### src/rtl/coin_acceptor.sv
// coin_acceptor: synchronises and debounces the raw coin sensor, classifies each
// coin as Rs5/Rs10 and emits a one-cycle coin code, a reject pulse when inhibited,
// and a sticky jam flag when the coin stays in the chute too long.
// Optional feature macro: COIN_ACCEPTOR_TALLY_EN adds the saturating credit_total port.
module coin_acceptor #(
    parameter int unsigned DEB_CYCLES   = 4,
    parameter int unsigned STUCK_CYCLES = 1024,
    parameter int unsigned TALLY_W      = 8
) (
    input  logic               clk,
    input  logic               rst,
    input  logic               coin_present,
    input  logic               coin_is10,
    input  logic               inhibit,
    output logic [1:0]         coin_code,
    output logic               reject,
    output logic               busy,
    output logic               jam
`ifdef COIN_ACCEPTOR_TALLY_EN
    ,
    output logic [TALLY_W-1:0] credit_total
`endif
);

    localparam int unsigned CNT_W = $clog2(DEB_CYCLES + 1);
    localparam int unsigned STK_W = $clog2(STUCK_CYCLES + 1);
    localparam logic [CNT_W-1:0] DEB_LAST = CNT_W'(DEB_CYCLES - 1);
    localparam logic [STK_W-1:0] STK_LAST = STK_W'(STUCK_CYCLES - 1);

    if (DEB_CYCLES < 2 || STUCK_CYCLES < 1 || TALLY_W < 1) begin : g_bad_param
        $error("coin_acceptor: DEB_CYCLES must be >= 2, STUCK_CYCLES and TALLY_W >= 1");
    end

    typedef enum logic [2:0] {
        S_IDLE,
        S_DEBOUNCE,
        S_EMIT,
        S_RELEASE,
        S_JAM
    } state_t;

    state_t           state, state_n;
    logic [CNT_W-1:0] cnt, cnt_n;
    logic [STK_W-1:0] stuck, stuck_n;
    logic [1:0]       code_n;
    logic             reject_n;
    logic [1:0]       pres_sync;
    logic [1:0]       is10_sync;
    logic             s_present;
    logic             s_is10;

    assign s_present = pres_sync[1];
    assign s_is10    = is10_sync[1];

    // Two-flop synchronisers for the asynchronous sensor levels
    always_ff @(posedge clk) begin
        if (rst) begin
            pres_sync <= '0;
            is10_sync <= '0;
        end else begin
            pres_sync <= {pres_sync[0], coin_present};
            is10_sync <= {is10_sync[0], coin_is10};
        end
    end

    // Next-state, counter and output decode
    always_comb begin
        state_n  = state;
        cnt_n    = cnt;
        stuck_n  = stuck;
        code_n   = 2'b00;
        reject_n = 1'b0;
        case (state)
            S_IDLE: begin
                if (s_present) begin
                    state_n = S_DEBOUNCE;
                    cnt_n   = '0;
                end
            end
            S_DEBOUNCE: begin
                if (!s_present) begin
                    state_n = S_IDLE;
                end else if (cnt == DEB_LAST) begin
                    // inhibit and size are sampled only on this edge
                    state_n = S_EMIT;
                    if (inhibit) begin
                        reject_n = 1'b1;
                    end else begin
                        code_n = s_is10 ? 2'b10 : 2'b01;
                    end
                end else begin
                    cnt_n = cnt + 1'b1;
                end
            end
            S_EMIT: begin
                state_n = S_RELEASE;
                cnt_n   = '0;
                stuck_n = '0;
            end
            S_RELEASE: begin
                if (s_present) begin
                    // a bounce restarts the absence count; stuck time accumulates
                    cnt_n = '0;
                    if (stuck == STK_LAST) begin
                        state_n = S_JAM;
                    end else begin
                        stuck_n = stuck + 1'b1;
                    end
                end else if (cnt == DEB_LAST) begin
                    state_n = S_IDLE;
                end else begin
                    cnt_n = cnt + 1'b1;
                end
            end
            S_JAM: begin
                state_n = S_JAM;
            end
            default: begin
                state_n = S_RELEASE;
            end
        endcase
    end

    // State, counters and registered outputs
    always_ff @(posedge clk) begin
        if (rst) begin
            state     <= S_RELEASE;
            cnt       <= '0;
            stuck     <= '0;
            coin_code <= 2'b00;
            reject    <= 1'b0;
            jam       <= 1'b0;
            busy      <= 1'b1;
        end else begin
            state     <= state_n;
            cnt       <= cnt_n;
            stuck     <= stuck_n;
            coin_code <= code_n;
            reject    <= reject_n;
            jam       <= (state_n == S_JAM);
            busy      <= (state_n != S_IDLE);
        end
    end

`ifdef COIN_ACCEPTOR_TALLY_EN
    logic [TALLY_W:0] credit_sum;

    // coin code value equals its worth in Rs5 units
    assign credit_sum = {1'b0, credit_total} + (TALLY_W + 1)'(coin_code);

    // Saturating credit accumulator, updated on the EMIT cycle
    always_ff @(posedge clk) begin
        if (rst) begin
            credit_total <= '0;
        end else if (state == S_EMIT) begin
            credit_total <= credit_sum[TALLY_W] ? '1 : credit_sum[TALLY_W-1:0];
        end
    end
`endif

endmodule

### config.mk
export PLATFORM = ihp-sg13g2
export DESIGN_NAME = coin_acceptor
export DESIGN_NICKNAME = d
export VERILOG_FILES = /design/src/rtl/coin_acceptor.sv
export SDC_FILE = /design/constraint.sdc
export NUM_CORES = 1
export LEC_CHECK = 0
export BUFFER_PORTS_ARGS = -buffer_cell sg13g2_buf_4
export CAP_MARGIN = 20
export CORE_MARGIN = 25
export CORE_UTILIZATION = 52
export CTS_CLUSTER_DIAMETER = 30
export CTS_CLUSTER_SIZE = 5
export DETAILED_ROUTE_END_ITERATION = 8
export PLACE_DENSITY = 0.8
export SLEW_MARGIN = 20
export SYNTH_ARGS = -nofsm -noshare
export SYNTH_HDL_FRONTEND = slang
export SYNTH_SLANG_ARGS = --single-unit
### constraint.sdc
create_clock -name clk -period 1.3 [get_ports clk]
set_clock_uncertainty 0.2 [all_clocks]
set_input_delay 0.195 -clock clk [delete_from_list [all_inputs] [get_ports clk]]
set_output_delay 0.195 -clock clk [all_outputs]
set_load 0.005 [all_outputs]
==> implementation parameters, run 1 <==
Parameter                              Value

Outcome
  Status    finished with violations
  Violations in the final reports    setup timing

Cells and area
  Share of final-layout standard cells stronger than drive strength 1    14.8%
  Number of antenna cells inserted    0
  Count of filler cells inserted in the layout    201
  Layout Nets    220
  Number of standard cells in the final layout excluding fillers    216
  Area growth from synthesis to layout    28.3%

Global routing
  Via count of the first global-routing pass    1228
  Overflow left after global routing    0
  Maximum number of pins on one net before global-route repair    9
  Global-route total usage across every layer    4.60%
  First-pass GRT wire length    7100 um
  Antenna violations before repair    0

Synthesis
  Count of yosys warnings during synthesis    1
  Most repeated cell in the gate-level netlist after synthesis    sg13g2_dfrbpq_1
  Number of synthesized register bits    25
  Synth Cell Area    2330 um^2
  Top_reg_cell synth    sg13g2_dfrbpq_1
  Sequential-to-total area share from yosys stat    52.6%
  Dominant cell type by area after synthesis    sg13g2_dfrbpq_1
  Portion of synthesized cell area occupied by the leading cell type    52.6%
  Number of different library cells in the post-synthesis netlist    26
  Mapped Cells    146
  Synthesized area divided by synthesized cell count    16.0 um^2
  Leading cell types by count after synthesis    sg13g2_dfrbpq_1 (25), sg13g2_a21oi_1 (15), sg13g2_inv_1 (12), sg13g2_nand2_1 (12), sg13g2_nor2_1 (11)
  Largest cells by area after synthesis    sg13g2_dfrbpq_1 (53%), sg13g2_a21oi_1 (5.8%), sg13g2_nand3_1 (3.9%)

Detailed routing
  Number of antenna-violating nets in the routed design    0
  Post-detailed-routing wire length    4470 um
  DRC violations left    0
  Via density per instance    5.97
  Detailed-route wire length per cell    20.7 um
  Initial DRC count    196
  Detailed-route via count    1290
  DR pass1 iterations    4

Critical path
  Startpoint types    register
  Category of the worst setup path capture point    register
  Endpoint arrival time on the critical path    1.28 ns
  Cell-by-cell listing of the critical path    buf_1, buf_1, buf_1, and4_1, nand3_1, or2_1, a221oi_1
  Delay of the slowest cell on the worst path    0.20 ns
  Start-to-end type of the worst setup path    reg -> reg
  Maximum fanout count along the critical path    3
  Slowest-stage cell, CP    sg13g2_dfrbpq_1
  Number of buffer and inverter stages on the critical path    3
  Data required time of the critical path    1.16 ns
  Cell with the most instances on the worst path    sg13g2_buf_1
  Cell class contributing the biggest share of worst-path delay    simple AND/OR/NAND/NOR gates

Power and ir drop
  Maximum ir drop on the vdd rail    5.15 mV
  P_leak    94.0 nW
  Power per cell area    643 nW/um^2

Timing
  Max-fanout violation count    0
  Hold_ws    0.0715 ns
  RSZ-0062 raised after global routing    yes
  Tightest slew margin relative to the limit    92.7%
  Final hold violation count    0
  Tmin final    1.41 ns
  FMAX    707 MHz
  Max-slew violation total from the final report    0
  Period utilization    109%
  Worst slew pin tran    0.184 ns
  Number of endpoints failing setup at the final stage    13
  Final worst-path setup slack    -0.114 ns

Job
  Number of maximum-capacitance constraint violations    0

Clock tree
  Clk sink count    25
  Clock-pin transition on the worst setup and hold timing paths    0.08 ns
  Number of H-tree branching levels    2
  Clock root cell    sg13g2_buf_2
  CTS buffer count    5
  Clock latency of the later-clocked register in the worst-skew pair    0.21 ns
  Clock tree from TritonCTS    built
  Maximum buffer depth of the clock tree    2

Placement
  Post-Place Cells    199
  Post-detail-place hpwl    3290 um
  Final weighted congestion in routability-driven placement    0.511
  PortBufs    9

Hold path
  Class of the worst hold path    reg -> reg

Floorplanning
  Floorplan die area    13700 um^2
  Tap cells    0
  Number of rows in the core area    17
  Core box area    4260 um^2
  Initial core utilization    54.7%
  Horizontal die dimension    117 um
  I/O pin cnt    10
  Die height    117 um
-- where the power goes --
part           internal (W)  switching [W]
registers           0.00113      0.0000467
clock network     0.0000842       0.000159
logic              0.000211       0.000287
total               0.00143       0.000493
-- layout make-up --
class                   count  area, um^2  share of cell area [%]
tie cells                  25         181                    6.07
clock inverters             3        16.3                   0.546
clock buffers               5        45.4                    1.52
flip-flops and latches     25        1230                    41.1
multi-input cells         103        1030                    34.4
repair buffers             43         423                    14.1
inverters                  12        65.3                    2.18
-- metal layers --
metal   GRT usage, %  vias to the layer above  routed length [um]
Metal5             0                        -                  55
Metal4             0                        5                 390
Metal3          6.35                       70                1720
Metal2          12.9                      568                2300
Metal1             -                      647                   -
-- timing repair --
item,CTS,global route
hold buffers,4,0
endpoints found under the hold margin,6,0
setup buffers,1,4
pin swaps,2,6
gates resized for setup,6,6
setup endpoints to repair,12,16
-- kinds of logic (layout without fill, tap and decap cells) --
| family | Yosys count | after routing | share of synthesized area [%] |
|---|---|---|---|
| compound gates | 29 | 29 | 12.9 |
| other cells | 1 | 25 | 0.312 |
| buf+inv | 17 | 63 | 4.75 |
| flops | 25 | 25 | 52.6 |
| mux | 1 | 1 | 0.779 |
| simple gates | 73 | 73 | 28.7 |
-- sequential cells by signal, indices dropped and copies added, names as in the netlist, 2 cells and up --
name / cells
cnt: 3
coin_code: 2
stuck: 11
state: 2
pres_sync: 2
is10_sync: 2
-- worst paths after layout --
path | startpoint | end | slack, ns | cells after the start
worst max register to register | stuck[3] | stuck[6] | -0.11 | 7
worst max-delay path | stuck[3] | stuck[6] | -0.11 | 7
worst min-delay path | is10_sync[1] | coin_code[0] | 0.07 | 1
worst min register to register | is10_sync[1] | coin_code[0] | 0.07 | 1
-- through the flow --
step	instance area (um^2)	util [%]	setup slack [ns]	TNS, ns	total power [W]
after global placement	2780	65.2	0.0275	0	0.00163
after CTS	2940	69.0	-0.0375	-0.119	0.00190
after floorplan	2500	-	0.00574	0	0.00150
after global routing	2990	70.2	-0.176	-1.59	0.00201
after detailed placement	2780	65.2	-0.0384	-0.102	0.00165
final	2990	70.2	-0.114	-0.616	0.00192
-- placed cells by master (no fill, tap or decap), types with 6 or more instances in the layout --
cell type and n:
sg13g2_a21oi_1 15, sg13g2_buf_2 10, sg13g2_buf_4 9, sg13g2_o21ai_1 6, sg13g2_inv_1 15, sg13g2_nand2_1 12, sg13g2_dfrbpq_1 22, sg13g2_tiehi 25
sg13g2_nand3_1 10, sg13g2_nor2b_1 8, sg13g2_buf_1 25, sg13g2_nor2_1 7
No activity file was read; power rests on OpenSTA's default activity.
==> inputs of run 2 (changes only) <==
--- a/config.mk
+++ b/config.mk
@@ -7,7 +7,7 @@
 export LEC_CHECK = 0
 export BUFFER_PORTS_ARGS = -buffer_cell sg13g2_buf_4
 export CAP_MARGIN = 20
-export CORE_MARGIN = 25
+export CORE_MARGIN = 20
 export CORE_UTILIZATION = 52
 export CTS_CLUSTER_DIAMETER = 30
 export CTS_CLUSTER_SIZE = 5
==> run 2 against run 1 <==
The run still ends with setup timing unresolved. Sequential share of layout area rose by 0.55 points. Global-route usage rose by 0.80 points. Cell count fell by 1.9%. Critical path depth fell by 1. Die area fell by 16%.
==> implementation parameters, run 2 (synthesized netlist as in run 1, its figures left out) <==
Parameter                              Value

Detailed routing
  Post-detailed-routing wire length    4080 um
  DRC violations left    0
  Number of antenna-violating nets in the routed design    0
  Initial DRC count    84
  DR pass1 iterations    4
  Detailed-route via count    1180
  Via density per instance    5.57
  Detailed-route wire length per cell    19.2 um

Global routing
  Maximum number of pins on one net before global-route repair    9
  Overflow left after global routing    0
  First-pass GRT wire length    6730 um
  Via count of the first global-routing pass    1164
  Antenna violations before repair    0
  Global-route total usage across every layer    5.41%

Hold path
  Start point of the worst min-delay path    pres_sync[0]
  Class of the worst hold path    reg -> reg

Power and ir drop
  Maximum ir drop on the vdd rail    3.72 mV
  Portion of total power attributed to combinational logic    25.2%
  Portion of total power attributed to sequential cells    62.0%
  Net switching power figure    0.000486 W
  Internal power    0.00141 W
  Switching part of the total power    25.6%
  Power per cell area    645 nW/um^2
  Clock share of power    12.8%
  Power, Total    0.00190 W
  P_leak    84.8 nW

Clock tree
  Maximum buffer depth of the clock tree    2
  Number of H-tree branching levels    2
  Clock root cell    sg13g2_buf_2
  Clk sink count    25
  Clock tree from TritonCTS    built
  Clock-pin transition on the worst setup and hold timing paths    0.08 ns
  CTS buffer count    5
  Clock latency of the later-clocked register in the worst-skew pair    0.21 ns

Floorplanning
  Number of rows in the core area    16
  Initial core utilization    57.7%
  Core box area    4040 um^2
  Horizontal die dimension    107 um
  Tap cells    0
  Floorplan die area    11400 um^2
  I/O pin cnt    10
  Die height    107 um

Timing
  Tightest slew margin relative to the limit    91.1%
  RSZ-0062 raised after global routing    yes
  Final TNS setup    -0.575 ns
  Final hold violation count    0
  Max-slew violation total from the final report    0
  Tmin final    1.39 ns
  Worst slew pin tran    0.224 ns
  Number of endpoints failing setup at the final stage    13
  Max-fanout violation count    0
  FMAX    719 MHz
  Period utilization    107%
  Final worst-path setup slack    -0.0902 ns

Critical path
  Endpoint arrival time on the critical path    1.27 ns
  Start-to-end type of the worst setup path    reg -> reg
  Worst setup path startpoint    stuck[0]
  Start of the worst register-to-register path    stuck[0]
  Data required time of the critical path    1.18 ns
  Startpoint types    register
  Category of the worst setup path capture point    register
  Maximum fanout count along the critical path    7

Cells and area
  Area taken by flip-flops and latches    1230 um^2
  Commonest non-fill, non-tap cells in the layout    sg13g2_tiehi (25), sg13g2_dfrbpq_1 (23), sg13g2_buf_1 (22)
  Area used by multi-input combinational logic    1020 um^2
  Largest registers in the final layout    stuck (11), cnt (3)
  Most common library cell in the layout ignoring fill and taps    sg13g2_tiehi
  Area growth from synthesis to layout    26.5%
  Number of antenna cells inserted    0
  Share of final-layout standard cells stronger than drive strength 1    12.7%
  Number of flip-flops in the largest register    11
  Count of filler cells inserted in the layout    176
  Top register by number of flip-flops    stuck
  Layout Nets    216

Outcome
  Status    finished with violations
  Violations in the final reports    setup timing

Placement
  Post-detail-place hpwl    3090 um
  Final weighted congestion in routability-driven placement    0.470
  PortBufs    9

Job
  Number of maximum-capacitance constraint violations    0
[run 2: worst paths after layout]
check                           cells after the start            to  slack (ns)
worst max-delay path                                6      stuck[3]       -0.09
worst max register to register                      6      stuck[3]       -0.09
worst min-delay path                                1  pres_sync[1]        0.08
worst min register to register                      1  pres_sync[1]        0.08
[run 2: stage by stage]
step	hold slack, ns	std cells	setup slack, ns	area (um^2)	util, %
after floorplan	0.0366	170	0.00574	2500	-
after global placement	0.0421	198	0.0171	2770	68.6
after detailed placement	0.0540	198	-0.0244	2770	68.6
after CTS	0.0773	212	-0.0456	2930	72.7
after global routing	0.0872	212	-0.175	2950	73.0
final	0.0750	212	-0.0902	2950	73.0
[run 2: power by group through the flow]
stage / Combinational (W) / Clock [W] / Sequential [W]
after detailed placement: 0.000449 / 0 / 0.00120
after global routing: 0.000525 / 0.000278 / 0.00118
after CTS: 0.000464 / 0.000253 / 0.00117
after global placement: 0.000431 / 0 / 0.00119
after floorplan: 0.000318 / 0 / 0.00118
final: 0.000479 / 0.000244 / 0.00118
[run 2: worst max-delay path: stages (launching register included)]
cell and delay (ns):
sg13g2_dfrbpq_1 0.21, sg13g2_nand4_1 0.17, sg13g2_nor4_2 0.20, sg13g2_a221oi_1 0.14, sg13g2_buf_2 0.15, sg13g2_and3_1 0.11
sg13g2_nor3_2 0.09
[run 2: cell type report]
cell class	count	area share (%)
clock buffers	5	1.54
clock inverters	3	0.554
inverters	12	2.22
multi-input cells	103	34.5
flip-flops and latches	25	41.7
tie cells	25	6.16
repair buffers	39	13.3
[run 2: what timing repair did]
action                                  in CTS  in global routing
gates resized for setup                      3                  5
pin swaps                                    3                 10
setup buffers                                2                  2
endpoints found under the hold margin        7                  0
hold buffers                                 4                  0
endpoints found under the setup margin      11                 15
[run 2: per-layer routing]
layer	up-vias	global-route usage [%]	wire, um
Metal1	629	-	-
Metal2	510	14.7	2200
Metal4	0	0.260	217
Metal3	41	7.64	1660
Metal5	-	0	0
==> inputs of run 3 (changes only) <==
--- a/config.mk
+++ b/config.mk
@@ -13,6 +13,7 @@
 export CTS_CLUSTER_SIZE = 5
 export DETAILED_ROUTE_END_ITERATION = 8
 export PLACE_DENSITY = 0.8
+export RECOVER_POWER = 25
 export SLEW_MARGIN = 20
 export SYNTH_ARGS = -nofsm -noshare
 export SYNTH_HDL_FRONTEND = slang
==> run 3 against run 2 <==
The flow still finishes with violations (setup timing). Critical path depth increased by 1. Combinational power barely moved. Worst setup slack barely moved. Global-route usage unchanged. Final area is the same. Worst hold slack barely moved. Utilization unchanged. Critical endpoint is now stuck[9]. Highest routed layer unchanged.
==> implementation parameters, run 3 (synthesized netlist as in run 1, its figures left out) <==
Parameter                              Value

Global routing
  Via count of the first global-routing pass    1164
  Metal4 track demand over resource in global routing    0.260%
  Antenna violations before repair    0
  Overflow left after global routing    0
  Metal3 Use GR    7.64%
  Metal2 Use GR    14.7%
  First-pass GRT wire length    6730 um
  GR peak layer    Metal2
  Maximum number of pins on one net before global-route repair    9
  Global-route total usage across every layer    5.41%

Detailed routing
  Initial DRC count    117
  DRC violations left    0
  Via density per instance    5.63
  Number of antenna-violating nets in the routed design    0
  Detailed-route via count    1194
  Detailed-route wire length per cell    19.3 um
  Post-detailed-routing wire length    4080 um
  DR pass1 iterations    4

Critical path
  Category of the worst setup path capture point    register
  Start of the worst register-to-register path    stuck[0]
  Data required time of the critical path    1.17 ns
  Startpoint types    register
  Start-to-end type of the worst setup path    reg -> reg
  Endpoint arrival time on the critical path    1.26 ns
  Worst setup path startpoint    stuck[0]
  Maximum fanout count along the critical path    5

Cells and area
  Commonest non-fill, non-tap cells in the layout    sg13g2_tiehi (25), sg13g2_dfrbpq_1 (23), sg13g2_buf_1 (22)
  Top register by number of flip-flops    stuck
  Number of antenna cells inserted    0
  Count of filler cells inserted in the layout    176
  Number of standard cells in the final layout excluding fillers    212
  Largest registers in the final layout    stuck (11), cnt (3)
  Area growth from synthesis to layout    26.5%
  Number of flip-flops in the largest register    11
  Most common library cell in the layout ignoring fill and taps    sg13g2_tiehi
  Share of final-layout standard cells stronger than drive strength 1    11.3%
  Layout Nets    216
  Final standard cell utilization of the core    73.0%
  Fin area    2950 um^2

Floorplanning
  Initial core utilization    57.7%
  Core box area    4040 um^2
  Tap cells    0
  Horizontal die dimension    107 um
  Number of rows in the core area    16
  Floorplan die area    11400 um^2
  I/O pin cnt    10
  Die height    107 um

Hold path
  Class of the worst hold path    reg -> reg
  Start point of the worst min-delay path    pres_sync[0]

Timing
  Max-slew violation total from the final report    0
  Period utilization    107%
  Tightest slew margin relative to the limit    91.0%
  FMAX    719 MHz
  Tmin final    1.39 ns
  RSZ-0062 raised after global routing    yes
  Final hold violation count    0
  Worst slew pin tran    0.225 ns
  Number of endpoints failing setup at the final stage    13
  Max-fanout violation count    0
  Final worst-path setup slack    -0.0901 ns

Job
  Number of maximum-capacitance constraint violations    0

Clock tree
  Clk sink count    25
  Maximum buffer depth of the clock tree    2
  Clock tree from TritonCTS    built
  Number of H-tree branching levels    2
  Clock-pin transition on the worst setup and hold timing paths    0.08 ns
  CTS buffer count    5
  Clock latency of the later-clocked register in the worst-skew pair    0.21 ns
  Clock root cell    sg13g2_buf_2

Placement
  Instance area after placement    2770 um^2
  Final weighted congestion in routability-driven placement    0.470
  Post-detail-place hpwl    3090 um
  Post-Place Cells    198
  PortBufs    9

Power and ir drop
  Power, Total    0.00190 W
  P_leak    84.3 nW
  Power per cell area    643 nW/um^2
  Maximum ir drop on the vdd rail    3.74 mV

Outcome
  Status    finished with violations
  Violations in the final reports    setup timing
==> run 3: worst max-delay path: stages, from the launching register on <==
cell and delay (ns):
sg13g2_dfrbpq_1 0.20, sg13g2_nand4_1 0.17, sg13g2_buf_1 0.11, sg13g2_buf_2 0.08
sg13g2_nor2_1 0.11, sg13g2_buf_2 0.13, sg13g2_nand3_1 0.10, sg13g2_a221oi_1 0.16
==> run 3: final timing paths <==
kind / to / slack, ns / depth (start not counted)
max reg2reg: stuck[9] / -0.09 / 7
min reg2reg: pres_sync[1] / 0.07 / 1
max: stuck[9] / -0.09 / 7
min: pres_sync[1] / 0.07 / 1
==> run 3: power by group <==
part | switching [W] | internal [W]
sequential | 0.0000451 | 0.00113
clock | 0.000160 | 0.0000843
combinational | 0.000279 | 0.000197
==> run 3: final cells by class <==
cell class	instances	area (um^2)	share of cell area [%]
flip-flops and latches	25	1230	41.7
multi-input cells	103	1020	34.5
repair buffers	39	392	13.3
tie cells	25	181	6.16
inverters	12	65.3	2.22
clock buffers	5	45.4	1.54
clock inverters	3	16.3	0.554
==> run 3: metal layers <==
metal / part of all wire [%] / wire, um
Metal4: 5.0 / 205
Metal5: 0 / 0
Metal2: 54 / 2200
Metal3: 41 / 1680
==> run 3: metrics by stage <==
stage | setup slack, ns | TNS (ns) | hold WS (ns)
4_1_cts | -0.0456 | -0.165 | 0.0773
3_5_place_dp | -0.0244 | -0.0591 | 0.0540
3_3_place_gp | 0.0171 | 0 | 0.0421
6_report | -0.0901 | -0.563 | 0.0748
2_1_floorplan | 0.00574 | 0 | 0.0366
5_1_grt | -0.175 | -1.72 | 0.0872
==> run 3: repair_timing <==
| action | 4_1_cts | 5_1_grt |
|---|---|---|
| hold endpoints to repair | 7 | 0 |
| setup endpoints to repair | 11 | 15 |
| hold buffers | 4 | 0 |
| gates resized for setup | 3 | 5 |
| setup buffers | 2 | 2 |
| pin swaps | 3 | 10 |
